This run uses the IHP SG13G2 PDK with a modified .lib file. The gates' delay, capacitance and power values were changed, so the results differ from those of the original IHP SG13G2. The other PDK files (.lef, .gds, wire RC) are unchanged.

### src/rtl/channel_deserializer_pkg.sv
// Shared definitions for the channel deserializer: byte width, channel-count
// width and the FSM state type.
package channel_deserializer_pkg;

    localparam int unsigned BYTE_W = 8;
    localparam int unsigned CNT_W  = 6;

    typedef enum logic {
        ST_IDLE    = 1'b0,
        ST_COLLECT = 1'b1
    } state_t;

endpackage

### src/rtl/channel_deserializer_gap_timer.sv
// Inter-byte gap timer: counts idle cycles inside a frame, saturates at
// TIMEOUT and flags when the next idle cycle would reach TIMEOUT.
module channel_deserializer_gap_timer #(
    parameter int unsigned TIMEOUT = 32
) (
    input  logic clk,
    input  logic rst,
    input  logic clear,
    input  logic inc,
    output logic expiring
);

    localparam int unsigned      GAP_W    = $clog2(TIMEOUT + 1);
    localparam logic [GAP_W-1:0] GAP_MAX  = GAP_W'(TIMEOUT);
    localparam logic [GAP_W-1:0] GAP_LAST = GAP_W'(TIMEOUT - 1);

    logic [GAP_W-1:0] gap_q;

    // Registered-only flag so the FSM can use it without a combinational loop.
    assign expiring = (gap_q >= GAP_LAST);

    // Gap counter: clear has priority, otherwise saturating increment.
    always_ff @(posedge clk) begin
        if (rst || clear) begin
            gap_q <= '0;
        end else if (inc && (gap_q != GAP_MAX)) begin
            gap_q <= gap_q + 1'b1;
        end
    end

endmodule

### src/rtl/channel_deserializer.sv
// Rebuilds NCH-channel parallel frames from a byte stream. Emits each
// completed frame with a one-cycle valid pulse and drops partial frames
// with an error pulse when the inter-byte gap reaches TIMEOUT.
module channel_deserializer
    import channel_deserializer_pkg::*;
#(
    parameter int unsigned NCH     = 16,
    parameter int unsigned TIMEOUT = 32
) (
    input  logic                  clk,
    input  logic                  rst,
    input  logic [BYTE_W-1:0]     din,
    input  logic                  din_valid,
    output logic [NCH*BYTE_W-1:0] frame_out,
    output logic                  frame_valid,
    output logic                  frame_err,
    output logic [CNT_W-1:0]      byte_cnt
);

    localparam logic [CNT_W-1:0] LAST_IDX = CNT_W'(NCH - 1);

    state_t                  state_q;
    state_t                  state_d;
    logic [CNT_W-1:0]        cnt_d;
    logic [BYTE_W-1:0]       lanes_q [NCH];
    logic [BYTE_W-1:0]       lanes_d [NCH];
    logic [NCH*BYTE_W-1:0]   frame_d;
    logic                    valid_d;
    logic                    err_d;
    logic                    gap_inc;
    logic                    gap_clear;
    logic                    gap_expiring;

    channel_deserializer_gap_timer #(
        .TIMEOUT (TIMEOUT)
    ) u_gap_timer (
        .clk      (clk),
        .rst      (rst),
        .clear    (gap_clear),
        .inc      (gap_inc),
        .expiring (gap_expiring)
    );

    // Next-state, lane-write and output-pulse logic.
    always_comb begin
        state_d   = state_q;
        cnt_d     = byte_cnt;
        lanes_d   = lanes_q;
        frame_d   = frame_out;
        valid_d   = 1'b0;
        err_d     = 1'b0;
        gap_inc   = 1'b0;
        gap_clear = 1'b1;

        case (state_q)
            ST_IDLE: begin
                if (din_valid) begin
                    lanes_d[0] = din;
                    cnt_d      = CNT_W'(1);
                    state_d    = ST_COLLECT;
                end
            end

            ST_COLLECT: begin
                if (din_valid) begin
                    for (int unsigned k = 0; k < NCH; k++) begin
                        if (byte_cnt == CNT_W'(k)) begin
                            lanes_d[k] = din;
                        end
                    end
                    if (byte_cnt == LAST_IDX) begin
                        for (int unsigned k = 0; k < NCH; k++) begin
                            frame_d[k*BYTE_W +: BYTE_W] = lanes_d[k];
                        end
                        valid_d = 1'b1;
                        cnt_d   = '0;
                        state_d = ST_IDLE;
                    end else begin
                        cnt_d = byte_cnt + 1'b1;
                    end
                end else begin
                    gap_inc   = 1'b1;
                    gap_clear = 1'b0;
                    // This idle cycle is the TIMEOUT-th: drop the partial frame.
                    if (gap_expiring) begin
                        err_d     = 1'b1;
                        cnt_d     = '0;
                        state_d   = ST_IDLE;
                        gap_clear = 1'b1;
                    end
                end
            end

            default: begin
                state_d = ST_IDLE;
                cnt_d   = '0;
            end
        endcase
    end

    // State, lane buffer and output registers.
    always_ff @(posedge clk) begin
        if (rst) begin
            state_q     <= ST_IDLE;
            byte_cnt    <= '0;
            frame_out   <= '0;
            frame_valid <= 1'b0;
            frame_err   <= 1'b0;
            for (int unsigned k = 0; k < NCH; k++) begin
                lanes_q[k] <= '0;
            end
        end else begin
            state_q     <= state_d;
            byte_cnt    <= cnt_d;
            frame_out   <= frame_d;
            frame_valid <= valid_d;
            frame_err   <= err_d;
            lanes_q     <= lanes_d;
        end
    end

endmodule

### config.mk
export PLATFORM = ihp-sg13g2
export DESIGN_NAME = channel_deserializer
export DESIGN_NICKNAME = d
export VERILOG_FILES = /design/src/rtl/channel_deserializer_pkg.sv /design/src/rtl/channel_deserializer_gap_timer.sv /design/src/rtl/channel_deserializer.sv
export SDC_FILE = /design/constraint.sdc
export NUM_CORES = 1
export LEC_CHECK = 0
export BUFFER_PORTS_ARGS = -buffer_cell sg13g2_buf_2
export CAP_MARGIN = 10
export CORE_AREA = 18 18 269 272
export DETAILED_ROUTE_END_ITERATION = 8
export DIE_AREA = 0 0 287 290
export LIB_FILES = /design/modified/sg13g2_stdcell_typ_1p20V_25C.lib
export PLACE_DENSITY = 0.64
export SYNTH_ARGS = -nofsm -noshare
export SYNTH_HDL_FRONTEND = slang
export SYNTH_SLANG_ARGS = --single-unit
### constraint.sdc
create_clock -name clk -period 2.05 [get_ports clk]
set_clock_uncertainty 0.1 [all_clocks]
set_input_delay 0.205 -clock clk [delete_from_list [all_inputs] [get_ports clk]]
set_output_delay 0.205 -clock clk [all_outputs]
set_load 0.01 [all_outputs]
### ihp-sg13g2_excerpts/config.mk
# Some lines of ihp-sg13g2/config.mk
# A value set with ?= is a default, which the design's own settings replace.
export DONT_USE_CELLS += \
sg13g2_lgcp_1 \
sg13g2_sighold \
sg13g2_slgcp_1 \
sg13g2_dfrbp_2
export IO_PLACER_V ?= Metal2
export IO_PLACER_H ?= Metal3
export CORE_MARGIN ?= 17.5
export PLACE_DENSITY ?= 0.65
export MIN_ROUTING_LAYER    ?= Metal2
export MAX_ROUTING_LAYER    ?= Metal5
### ihp-sg13g2_excerpts/tech.lef
# Some lines of ihp-sg13g2/lef/sg13g2_tech.lef
LAYER Metal1
  TYPE ROUTING ;
  DIRECTION HORIZONTAL ;
  PITCH 0.42 ;
  WIDTH 0.16 ;
END Metal1
LAYER Metal2
  TYPE ROUTING ;
  DIRECTION VERTICAL ;
  PITCH 0.48 ;
  WIDTH 0.20 ;
END Metal2
LAYER Metal3
  TYPE ROUTING ;
  DIRECTION HORIZONTAL ;
  PITCH 0.42 ;
  WIDTH 0.20 ;
END Metal3
LAYER Metal4
  TYPE ROUTING ;
  DIRECTION VERTICAL ;
  PITCH 0.48 ;
  WIDTH 0.20 ;
END Metal4
LAYER Metal5
  TYPE ROUTING ;
  DIRECTION HORIZONTAL ;
  PITCH 0.42 ;
  WIDTH 0.20 ;
END Metal5
# Some lines of ihp-sg13g2/lef/sg13g2_stdcell.lef
SITE CoreSite
  CLASS CORE ;
  SIZE 0.48 BY 3.78 ;
END CoreSite
### ihp-sg13g2_excerpts/setRC.tcl
# Some lines of ihp-sg13g2/setRC.tcl
# kohm/um and pF/um, for estimates until the routed wires are extracted.
set_layer_rc -layer Metal2 -resistance 2.53519E-03 -capacitance 1.69121E-04
set_layer_rc -layer Metal3 -resistance 1.54329E-03 -capacitance 1.82832E-04
set_layer_rc -layer Metal4 -resistance 6.31424E-04 -capacitance 1.66454E-04
set_layer_rc -layer Metal5 -resistance 6.84051E-04 -capacitance 8.57431E-05
set_wire_rc -signal -resistance 2.07259E-03 -capacitance 1.73072E-04
set_wire_rc -clock -resistance 2.48603E-03 -capacitance 1.44812E-04
### ihp-sg13g2_excerpts/modified/cells.lib
/* Modified .lib (not the original IHP SG13G2 values) */
/* Excerpt of the modified library that the flow read. Cells: for some kinds of gate, the type with
   the most total area after synthesis. Some cells of the worst setup path after layout are
   included. Some of that path's arcs have their delay table, with only the index points near the
   path's slews and loads. Further tables are examples, with their first few index points only.
   Other cells, attributes and tables are omitted. */
/* /design/modified/sg13g2_stdcell_typ_1p20V_25C.lib (modified) */
library (sg13g2_stdcell_typ_1p20V_25C) {
  delay_model : table_lookup;
  capacitive_load_unit (1,pf);
  leakage_power_unit : "1pW";
  time_unit : "1ns";
  voltage_unit : "1V";
  nom_voltage : 1.2;
  power_lut_template (POWER_7x7ds1) {
    variable_1 : input_transition_time;
    variable_2 : total_output_net_capacitance;
  }
  lu_table_template (TIMING_DELAY_7x7ds1) {
    variable_1 : input_net_transition;
    variable_2 : total_output_net_capacitance;
  }
  power_lut_template (passive_POWER_7x1ds1) {
    variable_1 : input_transition_time;
  }
  cell (sg13g2_a21oi_1) {
    area : 9.072;
    cell_leakage_power : 140.807;
    pin (Y) {
      direction : "output";
      function : "!((A1*A2)+B1)";
      timing () {
        related_pin : "A2";
        timing_sense : negative_unate;
        timing_type : combinational;
        cell_fall (TIMING_DELAY_7x7ds1) {
          index_1 ("0.0186, 0.0966");
          index_2 ("0.001, 0.0234");
          values ( \
            "0.0682132, 0.215659", \
            "0.113139, 0.273909" \
          );
        }
      }
      internal_power () {
        related_pin : "B1";
        rise_power (POWER_7x7ds1) {
          index_1 ("0.0186, 0.0966");
          index_2 ("0.001, 0.0234, 0.039");
          values ( \
            "0.00266778, 0.00320006, 0.00315096", \
            "0.00259707, 0.00290401, 0.00296115" \
          );
        }
      }
    }
    pin (A1) {
      direction : "input";
      capacitance : 0.00283308;
    }
    pin (A2) {
      direction : "input";
      capacitance : 0.00286652;
    }
    pin (B1) {
      direction : "input";
      capacitance : 0.00270559;
    }
  }
  cell (sg13g2_and2_1) {
    area : 9.072;
    cell_leakage_power : 224.304;
    pin (X) {
      direction : "output";
      function : "(A*B)";
      timing () {
        related_pin : "A";
        timing_sense : positive_unate;
        timing_type : combinational;
        cell_rise (TIMING_DELAY_7x7ds1) {
          index_1 ("0.0186, 0.0966, 0.174");
          index_2 ("0.001, 0.0234, 0.039");
          values ( \
            "0.0716013, 0.145889, 0.193088", \
            "0.106366, 0.181705, 0.228822", \
            "0.12918, 0.205411, 0.252772" \
          );
        }
      }
    }
    pin (A) {
      direction : "input";
      capacitance : 0.00183064;
    }
    pin (B) {
      direction : "input";
      capacitance : 0.00182601;
    }
  }
  cell (sg13g2_buf_2) {
    area : 9.072;
    pin (X) {
      direction : "output";
      function : "A";
      timing () {
        related_pin : "A";
        timing_sense : positive_unate;
        timing_type : combinational;
        cell_fall (TIMING_DELAY_7x7ds1) {
          index_1 ("0.0966, 0.174");
          index_2 ("0.001, 0.0468");
          values ( \
            "0.135287, 0.222607", \
            "0.168443, 0.258411" \
          );
        }
      }
    }
    pin (A) {
      direction : "input";
      capacitance : 0.00267165;
    }
  }
  cell (sg13g2_buf_8) {
    area : 23.5872;
    cell_leakage_power : 893.57;
    pin (X) {
      direction : "output";
      function : "A";
    }
    pin (A) {
      direction : "input";
      capacitance : 0.0087371;
    }
  }
  cell (sg13g2_dfrbpq_1) {
    area : 48.9888;
    cell_leakage_power : 832.141;
    pin (Q) {
      direction : "output";
      function : "IQ";
      timing () {
        related_pin : "CLK";
        timing_sense : non_unate;
        timing_type : rising_edge;
        cell_rise (TIMING_DELAY_7x7ds1) {
          index_1 ("0.0186, 0.0966, 0.174");
          index_2 ("0.001, 0.0234, 0.039");
          values ( \
            "0.178196, 0.252574, 0.301954", \
            "0.221027, 0.29606, 0.345573", \
            "0.250289, 0.325185, 0.374685" \
          );
        }
      }
    }
    pin (CLK) {
      direction : "input";
      capacitance : 0.00193878;
      internal_power () {
        rise_power (passive_POWER_7x1ds1) {
          index_1 ("0.0186, 0.0966, 0.174");
          values ( \
            "0.0184482, 0.017803, 0.0178471" \
          );
        }
      }
    }
    pin (D) {
      direction : "input";
      capacitance : 0.000993734;
    }
    pin (RESET_B) {
      direction : "input";
      capacitance : 0.00356066;
    }
    ff (IQ,IQN) {
      clear : "RESET_B'";
      clocked_on : "CLK";
      next_state : "D";
    }
  }
  cell (sg13g2_inv_1) {
    area : 5.4432;
    cell_leakage_power : 102.695;
    pin (Y) {
      direction : "output";
      function : "!(A)";
      timing () {
        related_pin : "A";
        timing_sense : negative_unate;
        timing_type : combinational;
        cell_rise (TIMING_DELAY_7x7ds1) {
          index_1 ("0.0186, 0.0966, 0.174");
          index_2 ("0.001, 0.0234, 0.039");
          values ( \
            "0.0289962, 0.119705, 0.180673", \
            "0.0561651, 0.179604, 0.243002", \
            "0.0697376, 0.227052, 0.297844" \
          );
        }
      }
    }
    pin (A) {
      direction : "input";
      capacitance : 0.00237998;
    }
  }
  cell (sg13g2_mux2_1) {
    area : 18.144;
    cell_leakage_power : 541.946;
    pin (X) {
      direction : "output";
      function : "(!S*A0)+(S*A1)";
      timing () {
        related_pin : "A0";
        timing_sense : positive_unate;
        timing_type : combinational;
        cell_rise (TIMING_DELAY_7x7ds1) {
          index_1 ("0.0186, 0.0966, 0.174");
          index_2 ("0.001, 0.0234");
          values ( \
            "0.12131, 0.229746", \
            "0.17584, 0.284787", \
            "0.212948, 0.323266" \
          );
        }
      }
    }
    pin (A0) {
      direction : "input";
      capacitance : 0.00278055;
    }
    pin (A1) {
      direction : "input";
      capacitance : 0.00288461;
    }
    pin (S) {
      direction : "input";
      capacitance : 0.00505031;
    }
  }
  cell (sg13g2_nand2_1) {
    area : 7.2576;
    cell_leakage_power : 108.869;
    pin (Y) {
      direction : "output";
      function : "!(A*B)";
      timing () {
        related_pin : "B";
        timing_sense : negative_unate;
        timing_type : combinational;
        cell_rise (TIMING_DELAY_7x7ds1) {
          index_1 ("0.0966, 0.174");
          index_2 ("0.001, 0.0234, 0.039");
          values ( \
            "0.0611168, 0.156163, 0.208275", \
            "0.0771473, 0.196677, 0.25442" \
          );
        }
      }
      internal_power () {
        related_pin : "B";
        rise_power (POWER_7x7ds1) {
          index_1 ("0.0186, 0.0966, 0.174");
          index_2 ("0.001, 0.0234");
          values ( \
            "0.0031074, 0.00334243", \
            "0.00286439, 0.00312558", \
            "0.00304971, 0.00302734" \
          );
        }
      }
    }
    pin (A) {
      direction : "input";
      capacitance : 0.00210673;
    }
    pin (B) {
      direction : "input";
      capacitance : 0.00217403;
    }
  }
  cell (sg13g2_nand4_1) {
    area : 10.8864;
    pin (Y) {
      direction : "output";
      function : "!(A*B*C*D)";
      timing () {
        related_pin : "C";
        timing_sense : negative_unate;
        timing_type : combinational;
        cell_fall (TIMING_DELAY_7x7ds1) {
          index_1 ("0.0966, 0.174, 0.3294");
          index_2 ("0.001, 0.0234");
          values ( \
            "0.122663, 0.335909", \
            "0.143633, 0.366409", \
            "0.174607, 0.421189" \
          );
        }
      }
    }
    pin (A) {
      direction : "input";
      capacitance : 0.00209585;
    }
    pin (B) {
      direction : "input";
      capacitance : 0.00219755;
    }
    pin (C) {
      direction : "input";
      capacitance : 0.00221122;
    }
    pin (D) {
      direction : "input";
      capacitance : 0.00218952;
    }
  }
  cell (sg13g2_nor2_1) {
    area : 7.2576;
    cell_leakage_power : 139.311;
    pin (Y) {
      direction : "output";
      function : "!(A+B)";
      timing () {
        related_pin : "A";
        timing_sense : negative_unate;
        timing_type : combinational;
        cell_rise (TIMING_DELAY_7x7ds1) {
          index_1 ("0.0186, 0.0966");
          index_2 ("0.001, 0.0234, 0.039");
          values ( \
            "0.0566297, 0.233438, 0.35464", \
            "0.0885743, 0.275454, 0.397063" \
          );
        }
      }
    }
    pin (A) {
      direction : "input";
      capacitance : 0.00255417;
    }
    pin (B) {
      direction : "input";
      capacitance : 0.00245201;
    }
  }
  cell (sg13g2_o21ai_1) {
    area : 9.072;
    cell_leakage_power : 141.837;
    pin (Y) {
      direction : "output";
      function : "!((A1+A2)*B1)";
      timing () {
        related_pin : "A1";
        timing_sense : negative_unate;
        timing_type : combinational;
        cell_rise (TIMING_DELAY_7x7ds1) {
          index_1 ("0.0186, 0.0966, 0.174");
          index_2 ("0.001, 0.0234");
          values ( \
            "0.0681783, 0.2281", \
            "0.0972553, 0.261153", \
            "0.116162, 0.28944" \
          );
        }
      }
    }
    pin (A1) {
      direction : "input";
      capacitance : 0.0030344;
    }
    pin (A2) {
      direction : "input";
      capacitance : 0.00300654;
    }
    pin (B1) {
      direction : "input";
      capacitance : 0.00288867;
    }
  }
  cell (sg13g2_or2_1) {
    area : 9.072;
    cell_leakage_power : 249.322;
    pin (X) {
      direction : "output";
      function : "(A+B)";
      timing () {
        related_pin : "A";
        timing_sense : positive_unate;
        timing_type : combinational;
        cell_rise (TIMING_DELAY_7x7ds1) {
          index_1 ("0.0186, 0.0966");
          index_2 ("0.001, 0.0234");
          values ( \
            "0.0845501, 0.183511", \
            "0.140296, 0.240042" \
          );
        }
      }
    }
    pin (A) {
      direction : "input";
      capacitance : 0.00202437;
    }
    pin (B) {
      direction : "input";
      capacitance : 0.00188364;
    }
  }
  cell (sg13g2_tiehi) {
    area : 7.2576;
    cell_leakage_power : 108.003;
    pin (L_HI) {
      direction : "output";
      function : "1";
    }
  }
  cell (sg13g2_xnor2_1) {
    area : 14.5152;
    cell_leakage_power : 276.569;
    pin (Y) {
      direction : "output";
      function : "!(A^B)";
      timing () {
        related_pin : "A";
        timing_sense : non_unate;
        timing_type : combinational;
        cell_rise (TIMING_DELAY_7x7ds1) {
          index_1 ("0.0186, 0.0966, 0.174");
          index_2 ("0.001, 0.0234");
          values ( \
            "0.0739787, 0.253524", \
            "0.111435, 0.297273", \
            "0.134704, 0.335059" \
          );
        }
      }
    }
    pin (A) {
      direction : "input";
      capacitance : 0.00387904;
    }
    pin (B) {
      direction : "input";
      capacitance : 0.00351093;
    }
  }
}
Results with the modified .lib:
# After elaboration in Yosys (flattened, before gate mapping)

Index checks and enable logic that the tools add are counted.

Bits of input ports: 11
Output and inout port bits: 136
Register bits: 271
Logic and storage cells: 90
Memories kept: 0
Latch bits: 0
Bits in read-only memories: 0
RAM bits: 0

Add/subtract/negate cells: 2
$mul: 0
Equal/unequal tests: 19
Bitwise logic cells: 2
Muxes and demuxes: 35
Shifts and indexed selects: 0
Reductions and logical operators: 9
Div/mod/pow operators: 0
Order comparisons: 1

Operators with widths:

| operator                                                                            | number |
|---|---|
| 8-bit two-way mux                                                                   | 17 |
| 128-bit two-way mux                                                                 | 1 |
| 6-bit by 4-bit == test with 1-bit output, second input constant                     | 8 |
| 6-bit by 3-bit == test with 1-bit output, second input constant                     | 4 |
| 6-bit two-way mux                                                                   | 4 |
| 8-bit one-hot mux with 2 select lines                                               | 1 |
| 6-bit by 1-bit adder with 6-bit output, second input constant                       | 2 |
| 6-bit by 2-bit == test with 1-bit output, second input constant                     | 2 |
| 6-bit one-hot mux with 2 select lines                                               | 1 |
| 1-bit two-way mux                                                                   | 10 |
| 6-bit by 1-bit == test with 1-bit output, second input constant                     | 1 |
| 6-bit by 5-bit greater-or-equal comparator with 1-bit output, second input constant | 1 |
| 6-bit zero test                                                                     | 1 |
| 6-bit inequality test, second input constant                                        | 1 |
| 2-bit AND reduction                                                                 | 3 |
| 3-bit OR reduction                                                                  | 2 |
| 2-bit inequality test, second input constant                                        | 2 |
| 3-bit by 2-bit inequality test with 1-bit output, second input constant             | 1 |
| 3-bit AND reduction                                                                 | 1 |
| 1-bit NOT                                                                           | 2 |
| 1-bit one-hot mux with 2 select lines                                               | 1 |
| 1-bit logical AND                                                                   | 1 |
| 1-bit logical OR                                                                    | 1 |

# Depth between registers and ports, before layout

Depth in word-level cells: 5
Gate-level depth with buffers: 9
Depth with buffers taken out: 4

# By module

A second synthesis with hierarchy kept.

Cells, all modules: 1276
Area total of the unflattened synthesis: 21968.7 sq um

By module, submodules not included:

| module                         | area an instance (sq um) | cells an instance | seq. area each (sq um) | instances |
|---|---|---|---|---|
| channel_deserializer           | 21395.3                  | 1242              | 12590.1                | 1 |
| channel_deserializer_gap_timer | 573.4                    | 34                | 293.9                  | 1 |

# Worst setup path before layout

OpenSTA, ideal clock, no wires.

Path type: register to register
Start point: register byte_cnt[3]
End point: register frame_out[112]
Period minus slack after synthesis: 1639 ps
Slack: 411 ps
Library setup time: 157 ps
Data required time: 1793 ps
Arrival: 1382 ps
Stages on the path, launching flop included: 10
Buffers on the path: 5
Path through: dfrbpq_1 buf_8 nor2b_1 buf_2 nand4_1 buf_1 buf_8 buf_8 a21oi_1 nor3_2

Word-level cells in the longest chain between the ends: 2
Elaborated cells on any way between the ends: 4
Those cells by class: 2 x eq/ne; 1 x mux; 1 x reduce/logical

Ends and longest elaborated chain:

| what                                                                      | line                                                   | source |
|---|---|---|
| start: declaration                                                        | channel_deserializer.sv:17                             | `output logic [CNT_W-1:0] byte_cnt` |
| start signal: assignment                                                  | channel_deserializer.sv:114                            | `byte_cnt <= cnt_d;` |
| 6-bit by 4-bit == test with 1-bit output (on tied branches)               | channel_deserializer.sv:71, channel_deserializer.sv:67 |  |
| 3-bit AND reduction (no line) / 8-bit two-way mux (equally long branches) | --                                                     |  |
| end signal: assignment                                                    | channel_deserializer.sv:115                            | `frame_out <= frame_d;` |
| end: declaration                                                          | channel_deserializer.sv:14                             | `output logic [NCH*BYTE_W-1:0] frame_out,` |

Several ways; a longest one is shown, not always the timed one.
A chain may end at the register's enable or synchronous reset.

# Worst setup path after layout

Start point: input port din_valid
End point: register frame_out[90]

Word-level cells in the longest chain between the ends: 1

Ends and longest elaborated chain:

| what                          | line                       | source |
|---|---|---|
| start: declaration            | channel_deserializer.sv:13 | `input logic din_valid,` |
| 3-bit AND reduction (no line) | --                         |  |

No other way between the ends.

# The excerpt's cells in the synthesized netlist

Instances and area:

| library cell                  | number | total area (sq um) |
|---|---|---|
| dfrbpq_1                      | 263    | 12884.1 |
| nand2_1                       | 354    | 2569.2 |
| a21oi_1                       | 247    | 2240.8 |
| buf_8                         | 29     | 684.0 |
| nor2_1                        | 60     | 435.5 |
| mux2_1                        | 10     | 181.4 |
| nand4_1                       | 12     | 130.6 |
| buf_2                         | 9      | 81.6 |
| or2_1                         | 5      | 45.4 |
| and2_1                        | 4      | 36.3 |
| inv_1                         | 6      | 32.7 |
| xnor2_1                       | 2      | 29.0 |
| o21ai_1                       | 1      | 9.1 |
| tiehi                         | 1      | 7.3 |
| types not in the excerpt (18) | 241    | 2456.7 |
| all cells                     | 1244   | 21823.6 |

# Cell delays on the worst setup path of the routed design

With extracted wires. A load is pins plus wire; the timer also models wire resistance, so a delay can differ from the table's value at that load.

Path type: input to register
Arrival at the input port: 0.2050 ns

Arc by arc:

| library cell  | pins  | transitions | wire delay to the input (ns) | input slew (ns) | load capacitance (pF) | cell delay (ns) |
|---|---|---|---|---|---|---|
| dlygate4sd3_1 | A->X  | rise->rise  | 0.0000                       | 0.0001          | 0.0085                | 0.5026 |
| buf_2         | A->X  | rise->rise  | 0.0001                       | 0.0753          | 0.0307                | 0.1794 |
| and2_1        | A->X  | rise->rise  | 0.0007                       | 0.1011          | 0.0216                | 0.1769 |
| nand4_1       | C->Y  | rise->fall  | 0.0002                       | 0.1061          | 0.0079                | 0.1910 |
| buf_1         | A->X  | fall->fall  | 0.0000                       | 0.1556          | 0.0316                | 0.2451 |
| buf_2         | A->X  | fall->fall  | 0.0010                       | 0.1452          | 0.0368                | 0.2252 |
| buf_1         | A->X  | fall->fall  | 0.0008                       | 0.0985          | 0.0284                | 0.2136 |
| nand2_1       | B->Y  | fall->rise  | 0.0002                       | 0.1308          | 0.0043                | 0.0839 |
| a21oi_1       | A2->Y | rise->fall  | 0.0000                       | 0.0601          | 0.0044                | 0.1153 |

Arrival: 2.1412 ns
Data required time: 2.2625 ns
Slack: 0.1213 ns

Results with the modified .lib:
==> results.md <==
- The flow ran to the end, and the final reports show no timing, DRC or antenna violations.
- The gate count after technology mapping is approximately 1200.
- VDD sags by at most 11.7 mV.
- The largest net degree at the start of global routing is 9.
- The mapped cell area is between 0.02 and 0.025 mm^2.
- The count of nets after finishing is between 1500 and 2000.
- The average instance in the mapped netlist occupies 17.5 um^2.
- The via count of the first global-routing pass is 9814.
- The effective utilization at floorplan is 0.349.
- Along the worst path, the maximum fanout reaches 8.
- Dividing the detail-routed wire length by the instance count gives roughly 26 um.
- The detail route stage leaves a number of antenna-violating nets equal to 0.
- The detailed-routed wire length on Metal4 is ~500 um.
- Yosys attributes the largest share of cell area to sg13g2_dfrbpq_1 59%, sg13g2_nand2_1 12%, sg13g2_a21oi_1 10%, sg13g2_buf_8 3.1%, sg13g2_buf_1 2.3%.
- The final critical path time including I/O delays and setup is approximately 1.9 ns.
- The die area is about 0.083 mm^2.
- The flip-flop and latch count after synthesis is around 260.
- The prevailing post-synth register cell is sg13g2_dfrbpq_1.
- The first global-routing pass estimated between 60000 and 70000 um of wire.
- The half-perimeter wire length after placement is roughly 35000 um.
- The clock network latency to the later pin of the worst-skew pair is 0.47 ns.
- The class of the tightest hold or removal check is in2reg.
- The nature of the critical path endpoint is a flip-flop.
- The number of buffer cells added on primary ports is between 100 and 150.
- By count the netlist is led by 354 x sg13g2_nand2_1, 263 x sg13g2_dfrbpq_1, 247 x sg13g2_a21oi_1.
- In the routed layout, each cell is associated on average with a via count of around 5.3.
- The clock sink count is 263.
- The maximum clock frequency is 518 MHz.
- The number of max-fanout violations in the final report is 0.
- Counting distinct cell types in the post-synthesis netlist gives 32.
- Setup slack on the worst reg-to-reg path comes out at roughly 0.19 ns.
- In this run the cell area measured after placement is between 0.02 and 0.025 mm^2.
- The area growth from synthesis to layout is 23.8%.
- Once layout is done, the placed cells without fillers occupy 0.0270 mm^2.
- The number of rows in the core area is 66.
- The congestion estimate from routability-driven global placement came to ~0.53.
- The leading area contributor after synthesis is sg13g2_dfrbpq_1.
- The die is between 200 and 300 um tall.
- In this run the power density over the cells is ~630 mW/mm^2.
- The detailed router put a total of roughly 24000 um of wire on Metal2.
- The tool flagged a number of max-cap violations equal to 0.
- Wires add up to 45300 um.
- The tree is rooted in a sg13g2_buf_8.
- Clock-pin slew was measured on the worst setup and hold paths at about 0.03 ns.
- Of the cells placed in the final design, the portion with a size suffix greater than 1 is 0.147.
- The region available for standard cell placement spans roughly 0.063 mm^2.
- The die is around 290 um wide.
- The number of antenna violations at the first check in global routing is 0.
- The clock passes through at most 3 buffers.
- ~150 I/O pins were placed.
- Dividing the final minimum period by the clock period gives 0.941.
- The transition time at the pin with the least slew margin is ~0.55 ns.
- TritonCTS built the clock tree.
- The count of endpoints failing setup in the final report is 0.
- The number of clock buffers added by TritonCTS is 42.
- The type of origin of the critical path is an input port.
- The detailed-router iteration count before antenna repair is 4.
- The cell with the most instances after synthesis is sg13g2_nand2_1.
- The post-route core utilization is 0.432.
- The worst hold slack across all endpoints is 0.172 ns.
- The tightest slew margin relative to the limit is 0.780.
- The arrival time reported for the critical path endpoint is between 2 and 2.5 ns.
- The number of well taps is 0.
- In this run the number of H-tree levels came out at 3.
- Fill cells in the final layout number 3785.
- The final count of pins violating max slew came to 0.
- The count of yosys warnings during synthesis is 1.
- In this run the static leakage power is between 4 and 5 uW.
- In the final layout, the multi-input gates occupy 0.00740 mm^2.
- The number of antenna diodes in the final layout is 0.
- The total power of the final layout is roughly 17000 uW.
- Across the whole layout, storage elements account for about 0.013 mm^2.
- Setup repair after global routing left no endpoint under its margin.
- The type of the worst setup path is in2reg.
- The number of failing hold endpoints at the final stage is 0.
- The detailed router's first-iteration violation count is approximately 370.
- The required time of the worst setup path is ~2.3 ns.
- The number of DRC violations after detailed routing is 0.
- The total via count after detailed routing is slightly above 9000.
- The global routing usage summed across all routing layers is 0.0704.
- The part of the Yosys area used for sequential elements is 0.590.
- The total global routing overflow is 0.
- The top-area cell type share of the netlist area is 0.590.
- The Metal3 routed wirelength is approximately 21000 um.
- The accumulated negative setup slack is 0 ns.
## per-layer routing
metal / part of all wire / GRT usage / vias up
Metal1: - / - / 5026
Metal2: 0.53 / 0.165 / 4217
Metal3: 0.46 / 0.120 / 93
Metal4: 0.011 / 0 / 0
Metal5: 0 / 0 / -
## timing repair
| item | CTS | global route |
|---|---|---|
| setup buffers | 0 | 5 |
| endpoints found under the setup margin | 0 | 92 |
| hold buffers | 8 | 0 |
| endpoints found under the hold margin | 14 | 0 |
| resized for setup | 0 | 10 |
## where the power goes
part | switching [uW] | internal [uW] | total [uW]
Clock | 1410 | 3780 | 5200
Sequential | 8.00 | 11600 | 11600
Combinational | 172 | 85.4 | 257
Total | 1590 | 15500 | 17100
## metrics by stage
| stage | setup slack (ns) | std cells |
|---|---|---|
| floorplan | 0.411 | 1506 |
| global placement | 0.131 | 1683 |
| detailed placement | 0.0764 | 1683 |
| CTS | 0.0184 | 1741 |
| global route | 0.0123 | 1746 |
| finish | 0.121 | 1746 |
## layout by cell type (no fill, tap or decap), drive strengths merged
cell type | netlist | routed
nor2 | 60 | 60
buf | 123 | 355
a21oi | 250 | 250
mux2 | 10 | 10
nor3 | 62 | 62
nand3 | 4 | 4
nand2 | 360 | 360
inv | 6 | 6
and3 | 2 | 2
tielo | 1 | 1
nor4 | 11 | 11
o21ai | 1 | 1
or4 | 1 | 1
or3 | 1 | 1
nand4 | 12 | 12
dlygate4sd3 | 0 | 8
or2 | 5 | 5
tiehi | 1 | 263
dfrbpq | 263 | 263
and2 | 4 | 4
nand2b | 39 | 39
xnor2 | 2 | 2
a221oi | 1 | 1
a21o | 3 | 3
nor2b | 21 | 21
xor2 | 1 | 1
## state kept, by name, indices dropped and copies added (netlist names)
name	flops
lanes_q	120
byte_cnt	6
frame_valid	1
frame_err	1
frame_out	128
state_q	1
u_gap_timer.gap_q	6
## cell families after synthesis
group | count (synthesis) | share of synthesized area
compound gates | 255 | 0.107
simple gates | 582 | 0.221
mux | 10 | 0.00831
flops | 263 | 0.590
xor+xnor | 3 | 0.00200
buf+inv | 129 | 0.0705
other cells | 2 | 0.000665
## final timing paths
path,start,to,cells after the start
hold / removal,rst,u_gap_timer.gap_q[0],3
setup reg to reg,byte_cnt[5],lanes_q[47],5
hold reg to reg,u_gap_timer.gap_q[0],u_gap_timer.gap_q[0],1
setup / recovery,din_valid,frame_out[90],9
## final cells by class
| class | instances | share of cell area |
|---|---|---|
| Multi-Input combinational cell | 850 | 0.274 |
| Inverter | 6 | 0.00121 |
| Timing Repair Buffer | 313 | 0.102 |
| Clock buffer | 50 | 0.0753 |
| Tie cell | 264 | 0.0709 |
| Sequential cell | 263 | 0.477 |
## worst max-delay path, cell delays in order
cell	delay, ns
sg13g2_dlygate4sd3_1	0.50
sg13g2_buf_2	0.18
sg13g2_and2_1	0.18
sg13g2_nand4_1	0.19
sg13g2_buf_1	0.25
sg13g2_buf_2	0.23
sg13g2_buf_1	0.21
sg13g2_nand2_1	0.08
sg13g2_a21oi_1	0.12
(Power assumes the default switching activity.)
